File: src/rtl/snoop_dispatch.sv
// snoop_dispatch
// Round-robin dispatcher between the packet snooper and N packetfilter cores.
// The snooper sees a single rdy_for_sn / rdy_for_sn_ack handshake; behind it
// one ready core is chosen per packet and owns the write and done strobes
// until the packet's done pulse. Writes that arrive while no core owns the
// bus are dropped and counted in a saturating counter.
//
// Ports:
//   clk, rst                  clock, asynchronous active-low reset
//   sn_addr/sn_wr_data/...    snooper write side (addr, data, wr_en, byte_inc, done)
//   rdy_for_sn, rdy_for_sn_ack  logical offer / accept handshake to the snooper
//   core_rdy_for_sn           per-core ready inputs
//   core_rdy_for_sn_ack       per-core accept pulse (one-hot or zero)
//   core_sn_addr/wr_data/byte_inc  broadcast copies of the snooper buses
//   core_sn_wr_en/core_sn_done     gated strobes (one-hot or zero)
//   core_sel                  index of the currently selected core
//   drop_cnt                  saturating count of writes with no owner
module snoop_dispatch #(
    parameter int N_CORES            = 4,
    parameter int PACKMEM_ADDR_WIDTH = 8,
    parameter int PACKMEM_DATA_WIDTH = 64,
    parameter int INC_WIDTH          = 4,
    parameter int SEL_WIDTH          = 2
) (
    input  logic                          clk,
    input  logic                          rst,
    input  logic [PACKMEM_ADDR_WIDTH-1:0] sn_addr,
    input  logic [PACKMEM_DATA_WIDTH-1:0] sn_wr_data,
    input  logic                          sn_wr_en,
    input  logic [INC_WIDTH-1:0]          sn_byte_inc,
    input  logic                          sn_done,
    output logic                          rdy_for_sn,
    input  logic                          rdy_for_sn_ack,
    input  logic [N_CORES-1:0]            core_rdy_for_sn,
    output logic [N_CORES-1:0]            core_rdy_for_sn_ack,
    output logic [PACKMEM_ADDR_WIDTH-1:0] core_sn_addr,
    output logic [PACKMEM_DATA_WIDTH-1:0] core_sn_wr_data,
    output logic [INC_WIDTH-1:0]          core_sn_byte_inc,
    output logic [N_CORES-1:0]            core_sn_wr_en,
    output logic [N_CORES-1:0]            core_sn_done,
    output logic [SEL_WIDTH-1:0]          core_sel,
    output logic [15:0]                   drop_cnt
);

    typedef enum logic [1:0] {
        ST_IDLE  = 2'd0,
        ST_OFFER = 2'd1,
        ST_BUSY  = 2'd2
    } state_t;

    state_t                 state_r, state_s;
    logic [SEL_WIDTH-1:0]   rr_ptr_r, rr_ptr_s;
    logic [SEL_WIDTH-1:0]   core_sel_r, core_sel_s;
    logic [SEL_WIDTH-1:0]   hi_pick_s, lo_pick_s, pick_s, rr_after_s;
    logic                   hi_found_s;
    logic [N_CORES-1:0]     sel_oh_s;
    logic                   sel_rdy_s;
    logic [15:0]            drop_cnt_r;

    // Round-robin search: lowest ready index at or above rr_ptr, else lowest ready
    // index overall (the wrap-around part). Descending loops leave the lowest match.
    always_comb begin
        hi_pick_s  = {SEL_WIDTH{1'b0}};
        lo_pick_s  = {SEL_WIDTH{1'b0}};
        hi_found_s = 1'b0;
        for (int j = N_CORES - 1; j >= 0; j--) begin
            if (core_rdy_for_sn[j] && (j >= int'(rr_ptr_r))) begin
                hi_pick_s  = SEL_WIDTH'(j);
                hi_found_s = 1'b1;
            end else begin
                hi_found_s = hi_found_s;
            end
            if (core_rdy_for_sn[j]) begin
                lo_pick_s = SEL_WIDTH'(j);
            end else begin
                lo_pick_s = lo_pick_s;
            end
        end
        if (hi_found_s) begin
            pick_s = hi_pick_s;
        end else begin
            pick_s = lo_pick_s;
        end
    end

    // One-hot decode of the selected core; also used to read its ready bit
    // without a variable-width index.
    always_comb begin
        sel_oh_s = {N_CORES{1'b0}};
        for (int j = 0; j < N_CORES; j++) begin
            sel_oh_s[j] = (core_sel_r == SEL_WIDTH'(j));
        end
        sel_rdy_s = |(core_rdy_for_sn & sel_oh_s);
    end

    // Pointer value after the current packet; wraps at N_CORES-1 so unused
    // indices of a non-power-of-two core count are never visited.
    always_comb begin
        if (core_sel_r == SEL_WIDTH'(N_CORES - 1)) begin
            rr_after_s = {SEL_WIDTH{1'b0}};
        end else begin
            rr_after_s = core_sel_r + SEL_WIDTH'(1);
        end
    end

    // Next-state logic and the combinational ack / gating outputs.
    always_comb begin
        state_s             = state_r;
        rr_ptr_s            = rr_ptr_r;
        core_sel_s          = core_sel_r;
        rdy_for_sn          = 1'b0;
        core_rdy_for_sn_ack = {N_CORES{1'b0}};
        core_sn_wr_en       = {N_CORES{1'b0}};
        core_sn_done        = {N_CORES{1'b0}};
        case (state_r)
            ST_IDLE: begin
                if (|core_rdy_for_sn) begin
                    core_sel_s = pick_s;
                    state_s    = ST_OFFER;
                end else begin
                    state_s    = ST_IDLE;
                end
            end
            ST_OFFER: begin
                rdy_for_sn = sel_rdy_s;
                if (!sel_rdy_s) begin
                    // Offer withdrawn by the core: reselect from IDLE.
                    state_s = ST_IDLE;
                end else if (rdy_for_sn_ack) begin
                    core_rdy_for_sn_ack = sel_oh_s;
                    state_s             = ST_BUSY;
                end else begin
                    state_s = ST_OFFER;
                end
            end
            ST_BUSY: begin
                core_sn_wr_en = sn_wr_en ? sel_oh_s : {N_CORES{1'b0}};
                core_sn_done  = sn_done  ? sel_oh_s : {N_CORES{1'b0}};
                if (sn_done) begin
                    state_s  = ST_IDLE;
                    rr_ptr_s = rr_after_s;
                end else begin
                    state_s  = ST_BUSY;
                end
            end
            default: begin
                state_s = ST_IDLE;
            end
        endcase
    end

    // FSM state, round-robin pointer and selected core registers.
    always_ff @(posedge clk or negedge rst) begin
        if (!rst) begin
            state_r    <= ST_IDLE;
            rr_ptr_r   <= {SEL_WIDTH{1'b0}};
            core_sel_r <= {SEL_WIDTH{1'b0}};
        end else begin
            state_r    <= state_s;
            rr_ptr_r   <= rr_ptr_s;
            core_sel_r <= core_sel_s;
        end
    end

    // Saturating count of writes seen while no core owns the bus.
    always_ff @(posedge clk or negedge rst) begin
        if (!rst) begin
            drop_cnt_r <= 16'h0000;
        end else if (sn_wr_en && (state_r != ST_BUSY) && (drop_cnt_r != 16'hFFFF)) begin
            drop_cnt_r <= drop_cnt_r + 16'h0001;
        end else begin
            drop_cnt_r <= drop_cnt_r;
        end
    end

    assign core_sn_addr     = sn_addr;
    assign core_sn_wr_data  = sn_wr_data;
    assign core_sn_byte_inc = sn_byte_inc;
    assign core_sel         = core_sel_r;
    assign drop_cnt         = drop_cnt_r;

endmodule
File: config.mk
export PLATFORM = ihp-sg13g2
export DESIGN_NAME = snoop_dispatch
export DESIGN_NICKNAME = d
export VERILOG_FILES = /design/src/rtl/snoop_dispatch.sv
export SDC_FILE = /design/constraint.sdc
export NUM_CORES = 1
export LEC_CHECK = 0
export CELL_PAD_IN_SITES_DETAIL_PLACEMENT = 0
export CELL_PAD_IN_SITES_GLOBAL_PLACEMENT = 2
export CORE_MARGIN = 24
export CORE_UTILIZATION = 30
export CTS_BUF_LIST = sg13g2_buf_2 sg13g2_buf_4 sg13g2_buf_8
export CTS_CLUSTER_SIZE = 6
export DETAILED_ROUTE_END_ITERATION = 12
export DONT_BUFFER_PORTS = 1
export HOLD_SLACK_MARGIN = 0.02
export PLACE_DENSITY_LB_ADDON = 0.1
export SYNTH_ARGS = -nofsm -noshare
export SYNTH_HDL_FRONTEND = slang
export SYNTH_SLANG_ARGS = --single-unit
File: constraint.sdc
create_clock -name clk -period 1.3 [get_ports clk]
set_input_delay 0.065 -clock clk [delete_from_list [all_inputs] [get_ports clk]]
set_output_delay 0.065 -clock clk [all_outputs]
set_load 0.1 [all_outputs]
==> impl_metrics.tcl, run 1 <==
set metrics [dict create \
    grt_pass1_wl_um 9320 \
    drt-pass1-iter-count 4 \
    ys_seq_elements 22 \
    grt_overflow 0 \
    grt_util_all_layers_pct 4.22 \
    critPathKind "reg -> out" \
    hold_path.class "in -> reg" \
    design_area_mm2 0.00271 \
    cpPeakStageDelay_ps 210 \
    path_max_fanout 5 \
    antenna_cells 0 \
    layout.nets 261 \
    first_global_vias 1276 \
    drc 0 \
    synth_seq_area_share_pct 39.2 \
    fmax_ghz 0.831 \
    fill_cells 598 \
    synth_warnings 1 \
    io_pins 192 \
    finalHoldViolations 0 \
    critPathRequiredTime_ps 1240 \
    first_iter_violations 53 \
    synth_top_area_share_pct 39.2 \
    timing.final.crit_period_ps 1200 \
    cts_setup_buffers 0 \
    fanout_violations 0 \
    wire_per_inst_um 35.7 \
    final_cells 177 \
    peakVddDrop_mv 4.79 \
    drive_gt1_share_pct 24.9 \
    synth.cell_area_mm2 0.00275 \
    worst_setup_path_start_kind "flop" \
    p_per_area_mw_per_mm2 1110 \
    final_max_slew_viol_count 0 \
    tightest_slew_ps 481 \
    htreeDepth 2 \
    path_buf_inv 1 \
    wirelength_um 6320 \
    die_width_um 144 \
    cts_tree "built" \
    tap_cells 0 \
    endpoint_kind "output port" \
    dieArea_mm2 0.0207 \
    rows 24 \
    arrival_ps 1140 \
    place.gp.congestion 0.472 \
    clock-sinks 22 \
    portBuffers 0 \
    ys_top_cells_by_area "dfrbpq_1, buf_1, nor2_1, a21oi_1, mux2_1" \
    synthCells 206 \
    placed_area_mm2 0.00255 \
    synth_fp_nets 291 \
    syn_to_final_growth_pct -1.25 \
    antenna_left 0 \
    grt_setup_unrepaired "yes" \
    relSlewSlack_pct 80.8 \
    cts-root-buf "buf_4" \
    post-route-period-util_pct 92.5 \
    clk_pin_slew_ps 40 \
    die_y_um 144 \
    outcome "finished, final reports clean" \
    numCtsBuffers 5 \
    routed_via_density 6.67 \
    post-dp-hpwl_um 5160 \
    synthDistinctLibCells 27 \
    cp_cell_sequence "nor2b_1, nand2_1, nor3_1, buf_4" \
    fin_skew_ps 1.58 \
    vias 1180 \
    crit_family "simple AND/OR/NAND/NOR gates" \
    dp.cells 164 \
    grt_max_degree 23 \
    antenna_found_initial 0 \
    leakage_nw 381 \
    cap_viol_max_count 0 \
    clock_latency_ps 190 \
    synth.largest_area_cell "dfrbpq_1" \
    cts_buffer_depth 2 \
    start_util_pct 31.7 \
    p_total_mw 3.02 \
    coreArea_mm2 0.00867 \
    avgSynthCellArea_um2 13.3 \
    setup_viol 0 \
    critPathSlowestCell "dfrbpq_1" \
]
==> metrics by stage <==
step	TNS [ps]	util [%]	hold slack, ps	setup slack [ps]
2_1_floorplan	-1240	-	147	-326
3_5_place_dp	0	29.4	130	185
4_1_cts	0	30.9	21.8	49.8
5_1_grt	-36.6	31.3	25.2	-35.3
3_3_place_gp	0	29.4	130	201
6_report	0	31.3	28.6	97.1
==> registers in the layout, indices dropped and copies added, names as in the netlist <==
| name | count |
|---|---|
| core_sel | 2 |
| state_r | 2 |
| drop_cnt | 16 |
| rr_ptr_r | 2 |
==> timing repair <==
item / CTS / global route
endpoints found under the hold margin: 23 / 0
setup endpoints to repair: 0 / 3
gates resized for setup: 0 / 3
hold buffers: 2 / 0
==> worst paths after layout <==
path / from / to / slack, ps / cells after the start
max in group asynchronous: rst / rr_ptr_r[0] / 410 / 3
worst min-delay path: rdy_for_sn_ack / state_r[0] / 30 / 2
worst min register to register: drop_cnt[5] / drop_cnt[5] / 290 / 1
worst max register to register: drop_cnt[2] / drop_cnt[6] / 170 / 6
worst max-delay path: state_r[1] / core_sn_done[0] / 100 / 4
min in group asynchronous: rst / drop_cnt[1] / 590 / 2
==> kinds of logic (layout without fill, tap and decap cells) <==
family	after synthesis	count (layout)	synth area share [%]
xor+xnor	5	5	2.64
mux	6	6	4.69
buf+inv	86	57	23.0
flops	22	22	39.2
simple gates	66	66	22.4
compound gates	21	21	7.99
==> per-layer routing <==
layer / GRT usage [%] / part of all wire, % / up-vias / wire length [um]
Metal5: 0 / 0 / - / 0
Metal4: 1.57 / 7.3 / 0 / 462
Metal3: 5.98 / 40 / 82 / 2510
Metal2: 10.0 / 53 / 531 / 3350
Metal1: - / - / 567 / -
==> worst register-to-register path: stages (launching register included) <==
cell and delay [ps]:
dfrbpq_2 210, and4_1 190, nand3_1 90, buf_1 140, buf_1 120, nor3_1 120
xor2_1 120
==> cells in the mapped netlist <==
cell / n
buf_1: 76
dfrbpq_1: 22
nor2_1: 19
a21oi_1: 10
inv_1: 8
nand2_1: 8
nor3_1: 7
nand2b_1: 6
nand3_1: 6
a21o_1: 5
mux2_1: 5
nor2b_1: 4
nor4_1: 4
o21ai_1: 4
xor2_1: 4
and2_1: 3
nor4_2: 3
a221oi_1: 2
and4_1: 2
buf_4: 1
buf_8: 1
mux4_1: 1
nand2_2: 1
nand4_1: 1
nor3_2: 1
or2_1: 1
xnor2_1: 1
==> cells in the final DEF (no fill, tap or decap), types with 3 or more instances in the layout <==
| cell | synthesis | final |
|---|---|---|
| buf_1 | 76 | 25 |
| nor2_1 | 19 | 16 |
| dfrbpq_2 | 0 | 13 |
| inv_1 | 8 | 10 |
| a21oi_1 | 10 | 10 |
| dfrbpq_1 | 22 | 9 |
| buf_4 | 1 | 8 |
| buf_2 | 0 | 8 |
| nand2_1 | 8 | 7 |
| nand2b_1 | 6 | 6 |
| nor3_1 | 7 | 6 |
| nand3_1 | 6 | 6 |
| a21o_1 | 5 | 5 |
| mux2_1 | 5 | 5 |
| nor2b_1 | 4 | 4 |
| nor4_1 | 4 | 4 |
| o21ai_1 | 4 | 4 |
| xor2_1 | 4 | 4 |
| buf_8 | 1 | 4 |
| nor2_2 | 0 | 3 |
| nor4_2 | 3 | 3 |
==> final cells by class <==
class	instances	area, um^2	area share, %
Timing Repair Buffer	41	415	15.3
Multi-Input combinational cell	98	1060	39.1
Inverter	8	43.5	1.60
Clock buffer	6	81.6	3.01
Clock inverter	2	10.9	0.401
Sequential cell	22	1100	40.6
==> where the power goes <==
group	internal [mW]	switching, mW
Combinational	0.331	0.997
Sequential	1.23	0.146
Clock	0.161	0.151
No activity file was read; power rests on OpenSTA's default activity.
==> run 2: changes to the inputs <==
Settings changed: ABC_AREA set to 1.
==> run 2 against run 1 <==
Effect of this change:
- the flow now finishes with violations (negative setup slack)
- synthesized cell count increased by 21%
- die area increased by 4.5%
- global-route usage decreased by 0.30 points
- largest cell class is now multi-input gates
==> impl_metrics.tcl, run 2 <==
set metrics [dict create \
    finalHoldViolations 0 \
    endpoint_kind "flop" \
    antenna_cells 0 \
    die_y_um 147 \
    leakage_nw 391 \
    synthXorXnorAreaFrac_pct 3.46 \
    tns_ps -1130 \
    outcome "finished with violations" \
    synth_warnings 1 \
    avgSynthCellArea_um2 11.7 \
    vias 1396 \
    grt_util_all_layers_pct 3.92 \
    rows 25 \
    start_util_pct 31.4 \
    synth.largest_area_cell "dfrbpq_1" \
    grt_setup_unrepaired "yes" \
    yosys-top-cells-count "buf_1, nand2_1, inv_1, dfrbpq_1, nor2_1" \
    setup_ws_ps -94.7 \
    synth.cell_area_mm2 0.00294 \
    synth_seq_area_share_pct 36.7 \
    crit_end "drop_cnt[3]" \
    synthDistinctLibCells 21 \
    synthCells 250 \
    antenna_left 0 \
    first_global_vias 1485 \
    worstSetupStartpoint "drop_cnt[0]" \
    routed_via_density 5.45 \
    tightest_slew_ps 510 \
    fmax_ghz 0.717 \
    hold_path.class "in -> reg" \
    critPathKind "reg -> reg" \
    relSlewSlack_pct 79.7 \
    post-dp-hpwl_um 4960 \
    design_area_mm2 0.00327 \
    antenna_found_initial 0 \
    drive_gt1_share_pct 27.3 \
    final_common_cell "buf_1" \
    first_iter_violations 63 \
    p_total_mw 2.91 \
    worst_setup_path_start_kind "flop" \
    layout.nets 340 \
    numCtsBuffers 5 \
    wire_per_inst_um 24.3 \
    clk_pin_slew_ps 50 \
    portBuffers 0 \
    arrival_ps 1470 \
    rr_worst_depth 11 \
    grt_max_degree 23 \
    ys_top_cells_by_area "dfrbpq_1, buf_1, nand2_1, nand3_1, nor2_1" \
    rrSetupSlack_ps -90 \
    grt_pass1_wl_um 9540 \
    cap_viol_max_count 0 \
    synth_fp_nets 335 \
    multi_input_area_mm2 0.00121 \
    place.gp.congestion 0.533 \
    largest_reg_flops 16 \
    synth_top_area_share_pct 36.7 \
    r2r-start "drop_cnt[0]" \
    fin_skew_ps 4.47 \
    grt_overflow 0 \
    fill_cells 644 \
    coreArea_mm2 0.00934 \
    violations "negative setup slack" \
    yosysMostFrequentCell "buf_1" \
    fanout_violations 0 \
    utilization_pct 35.0 \
    synth_comb_area_leader "simple AND/OR/NAND/NOR gates" \
    ys_seq_elements 22 \
    clock-sinks 22 \
    cts_buffer_depth 2 \
    peakVddDrop_mv 4.69 \
    final_cell_mix "buf_1, nand2_1, inv_1, nand3_1, nand2_2" \
    drc 0 \
    synth_compound_area_share_pct 6.49 \
    synthFlopType "dfrbpq_1" \
    cts-root-buf "buf_4" \
    setup_viol 17 \
    die_width_um 147 \
    drt-pass1-iter-count 4 \
    syn_to_final_growth_pct 11.4 \
    tap_cells 0 \
    io_pins 192 \
    placed_area_mm2 0.00289 \
    r2r-end "drop_cnt[3]" \
    yosys.area_share.simple_pct 28.9 \
    cts_tree "built" \
    p_per_area_mw_per_mm2 888 \
    timing.final.crit_period_ps 1390 \
    critPathRequiredTime_ps 1370 \
    clock_latency_ps 190 \
    regArea_mm2 0.00109 \
    post-route-period-util_pct 107 \
    synthMuxAreaShare_pct 0 \
    path_max_fanout 3 \
    htreeDepth 2 \
    wirelength_um 6210 \
    final_max_slew_viol_count 0 \
    dieArea_mm2 0.0216 \
]
## run 2: changes by cell type after synthesis, sizes merged, moves of 5 or more
cell | before | now
nand3 | 6 | 20
o21ai | 4 | 11
mux2 | 5 | 0
nand2 | 9 | 43
nor4 | 7 | 0
inv | 8 | 23
## run 2: per-layer routing
layer	up-vias	track usage, %	wire [um]
Metal1	739	-	-
Metal4	0	0.212	68
Metal3	28	7.07	2990
Metal2	629	8.56	3160
Metal5	-	0	0
## run 2: area by class of cell
cell class	instances	share of cell area [%]
inverters	23	4.22
repair buffers	77	22.7
clock buffers	6	2.50
multi-input cells	126	37.0
clock inverters	2	0.333
flip-flops and latches	22	33.3
## run 2: cells by family (layout without fill, tap and decap cells)
family	after synthesis	count (layout)
xor+xnor	7	7
buf+inv	102	108
compound gates	20	20
simple gates	99	99
flops	22	22
## run 2: worst min path at each step
stage                      end            from  cells past startpoint  slack, ps
2_1_floorplan       state_r[1]         sn_done                      1        150
3_3_place_gp   core_sn_addr[5]      sn_addr[5]                      0        130
3_5_place_dp   core_sn_addr[5]      sn_addr[5]                      0        130
4_1_cts           drop_cnt[15]        sn_wr_en                      2         20
5_1_grt             state_r[0]  rdy_for_sn_ack                      2         20
6_report          drop_cnt[15]        sn_wr_en                      2         40
## run 2: critical path, cell delays in order (launching register included)
cell and delay [ps]:
dfrbpq_2 190, nand2_2 50, nor3_2 80, nand4_1 160
nor3_2 120, nand3_1 130, nor3_2 100, nand3_1 150
buf_2 130, buf_4 80, nand3_1 40, nand2_1 50
## run 2: where the power goes
part	total, mW	switching [mW]	internal [mW]
registers	1.24	0.0765	1.16
logic	1.35	0.960	0.388
clock network	0.320	0.158	0.161
## run 2: what timing repair did
item / in CTS / in global routing
setup buffers: 16 / 8
hold buffers: 2 / 0
endpoints found under the setup margin: 20 / 21
pin swaps: 7 / 8
gates cloned: 0 / 0
hold endpoints to repair: 23 / 0
resized for setup: 8 / 5
## run 2: through the flow
stage	hold slack (ps)	std cells	worst slack (ps)
after global placement	130	219	-93.8
final	36.3	256	-94.7
after floorplan	147	250	-800
after CTS	20.7	245	-123
after global routing	22.5	256	-266
after detailed placement	130	219	-120
==> run 3: changes to the inputs <==
Settings changed: SKIP_LAST_GASP set to 1.
Clock period 1.3 ns to 1.4 ns, I/O delays scaled along.
==> run 3 against run 2 <==
Effect of this change:
- the flow still finishes with violations (negative setup slack)
- die area unchanged
- routed wire length up 2.8%
- flip-flop and latch count unchanged
- global-route usage about the same
- clock skew up 1.9 ps
- largest cell class unchanged
- worst setup slack better by 80 ps
- critical path depth unchanged
- clock power down 7.2%
==> impl_metrics.tcl, run 3 (synthesis results as in run 2) <==
set metrics [dict create \
    grt_util_all_layers_pct 3.96 \
    cap_viol_max_count 0 \
    syn_to_final_growth_pct 9.15 \
    post-route-period-util_pct 101 \
    leakage_nw 396 \
    r2r-end "drop_cnt[4]" \
    hold_depth 2 \
    fanout_violations 0 \
    portBuffers 0 \
    hold_path.class "in -> reg" \
    path_max_fanout 5 \
    timing.final.crit_period_ps 1410 \
    drc 0 \
    post-dp-hpwl_um 5030 \
    antenna_found_initial 0 \
    cts-root-buf "buf_4" \
    clk_pin_slew_ps 50 \
    tightest_slew_ps 509 \
    clock-sinks 22 \
    antenna_cells 0 \
    fin_skew_ps 6.37 \
    numCtsBuffers 5 \
    place.gp.congestion 0.533 \
    clock_latency_ps 190 \
    grt_max_degree 23 \
    hp-start "sn_wr_en" \
    wirelength_um 6390 \
    finalHoldViolations 0 \
    rows 25 \
    first_global_vias 1450 \
    layout.nets 331 \
    setup_ws_ps -14.2 \
    holdPathEnd "drop_cnt[15]" \
    routed_via_density 5.56 \
    relSlewSlack_pct 79.7 \
    final_common_cell "buf_1" \
    coreArea_mm2 0.00934 \
    final_max_slew_viol_count 0 \
    first_iter_violations 71 \
    fmax_ghz 0.707 \
    start_util_pct 31.4 \
    cts_buffer_depth 2 \
    antenna_left 0 \
    htreeDepth 2 \
    p_total_mw 2.65 \
    outcome "finished with violations" \
    drive_gt1_share_pct 26.3 \
    worst_setup_path_start_kind "flop" \
    dp.cells 219 \
    p_per_area_mw_per_mm2 828 \
    pre_cts_ws_ps -40.2 \
    peakVddDrop_mv 11.0 \
    rr_worst_depth 11 \
    tap_cells 0 \
    wire_per_inst_um 25.9 \
    dieArea_mm2 0.0216 \
    final_cells 247 \
    vias 1373 \
    setup_viol 7 \
    critPathKind "reg -> reg" \
    io_pins 192 \
    largest_reg_flops 16 \
    fill_cells 638 \
    arrival_ps 1490 \
    worstSetupStartpoint "drop_cnt[1]" \
    violations "negative setup slack" \
    endpoint_kind "flop" \
    grt_pass1_wl_um 9510 \
    whs_ps 33.8 \
    rrSetupSlack_ps -10 \
    cts_tree "built" \
    die_width_um 147 \
    die_y_um 147 \
    drt-pass1-iter-count 4 \
    grt_overflow 0 \
    grt_setup_unrepaired "yes" \
    critPathRequiredTime_ps 1470 \
    r2r-start "drop_cnt[1]" \
    final_cell_mix "buf_1, nand2_1, inv_1" \
]
-- run 3: changes by cell type in the layout (fill, tap and decap cells not counted) --
cell           previous run  this run
buf_1                    54        44
inv_2                     4         1
nand2_1                  24        27
nand2_2                  19        16
inv_1                    20        22
dlygate4sd3_1             2         3
inv_4                     1         2
-- run 3: layer usage --
layer	global-route usage [%]	wire, um
Metal2	8.99	3340
Metal3	6.87	3010
Metal4	0.212	43
Metal5	0	0
-- run 3: what timing repair did --
action / 4_1_cts / 5_1_grt
pin swaps: 2 / 9
endpoints found under the hold margin: 23 / 1
gates resized for setup: 4 / 5
setup endpoints to repair: 13 / 21
hold buffers: 2 / 1
setup buffers: 5 / 9
-- run 3: worst max path at each step --
stage | to | slack [ps] | cells after the start
6_report | drop_cnt[4] | -10 | 11
5_1_grt | drop_cnt[5] | -170 | 11
4_1_cts | drop_cnt[4] | -50 | 11
3_5_place_dp | drop_cnt[6] | -40 | 11
3_3_place_gp | drop_cnt[6] | 8 | 11
2_1_floorplan | core_rdy_for_sn_ack[0] | -700 | 8
-- run 3: critical path: stages, from the launching register on --
cell	delay, ps
dfrbpq_2	200
nand2_2	60
nor3_2	80
nand4_1	150
nor3_2	110
nand3_1	130
nor3_2	100
nand3_1	140
buf_2	140
buf_8	90
nand3_1	40
nand2_1	60
-- run 3: power by group --
group	total, mW	internal, mW	switching, mW
Clock	0.297	0.150	0.147
Sequential	1.16	1.08	0.0766
Combinational	1.20	0.325	0.875
Total	2.65	1.55	1.10
-- run 3: cell type report --
class | count | area [um^2] | area share [%]
repair buffers | 68 | 686 | 21.4
inverters | 23 | 138 | 4.30
flip-flops and latches | 22 | 1090 | 34.0
clock buffers | 6 | 81.6 | 2.55
clock inverters | 2 | 10.9 | 0.340
multi-input cells | 126 | 1200 | 37.4
-- run 3: per-stage QoR --
step | TNS (ps) | cell area, um^2 | utilization, %
after floorplan | -9310 | 3000 | -
after global placement | 0 | 2880 | 30.9
after detailed placement | -294 | 2880 | 30.9
after CTS | -354 | 3080 | 32.9
after global routing | -2230 | 3200 | 34.3
final | -37.9 | 3200 | 34.3
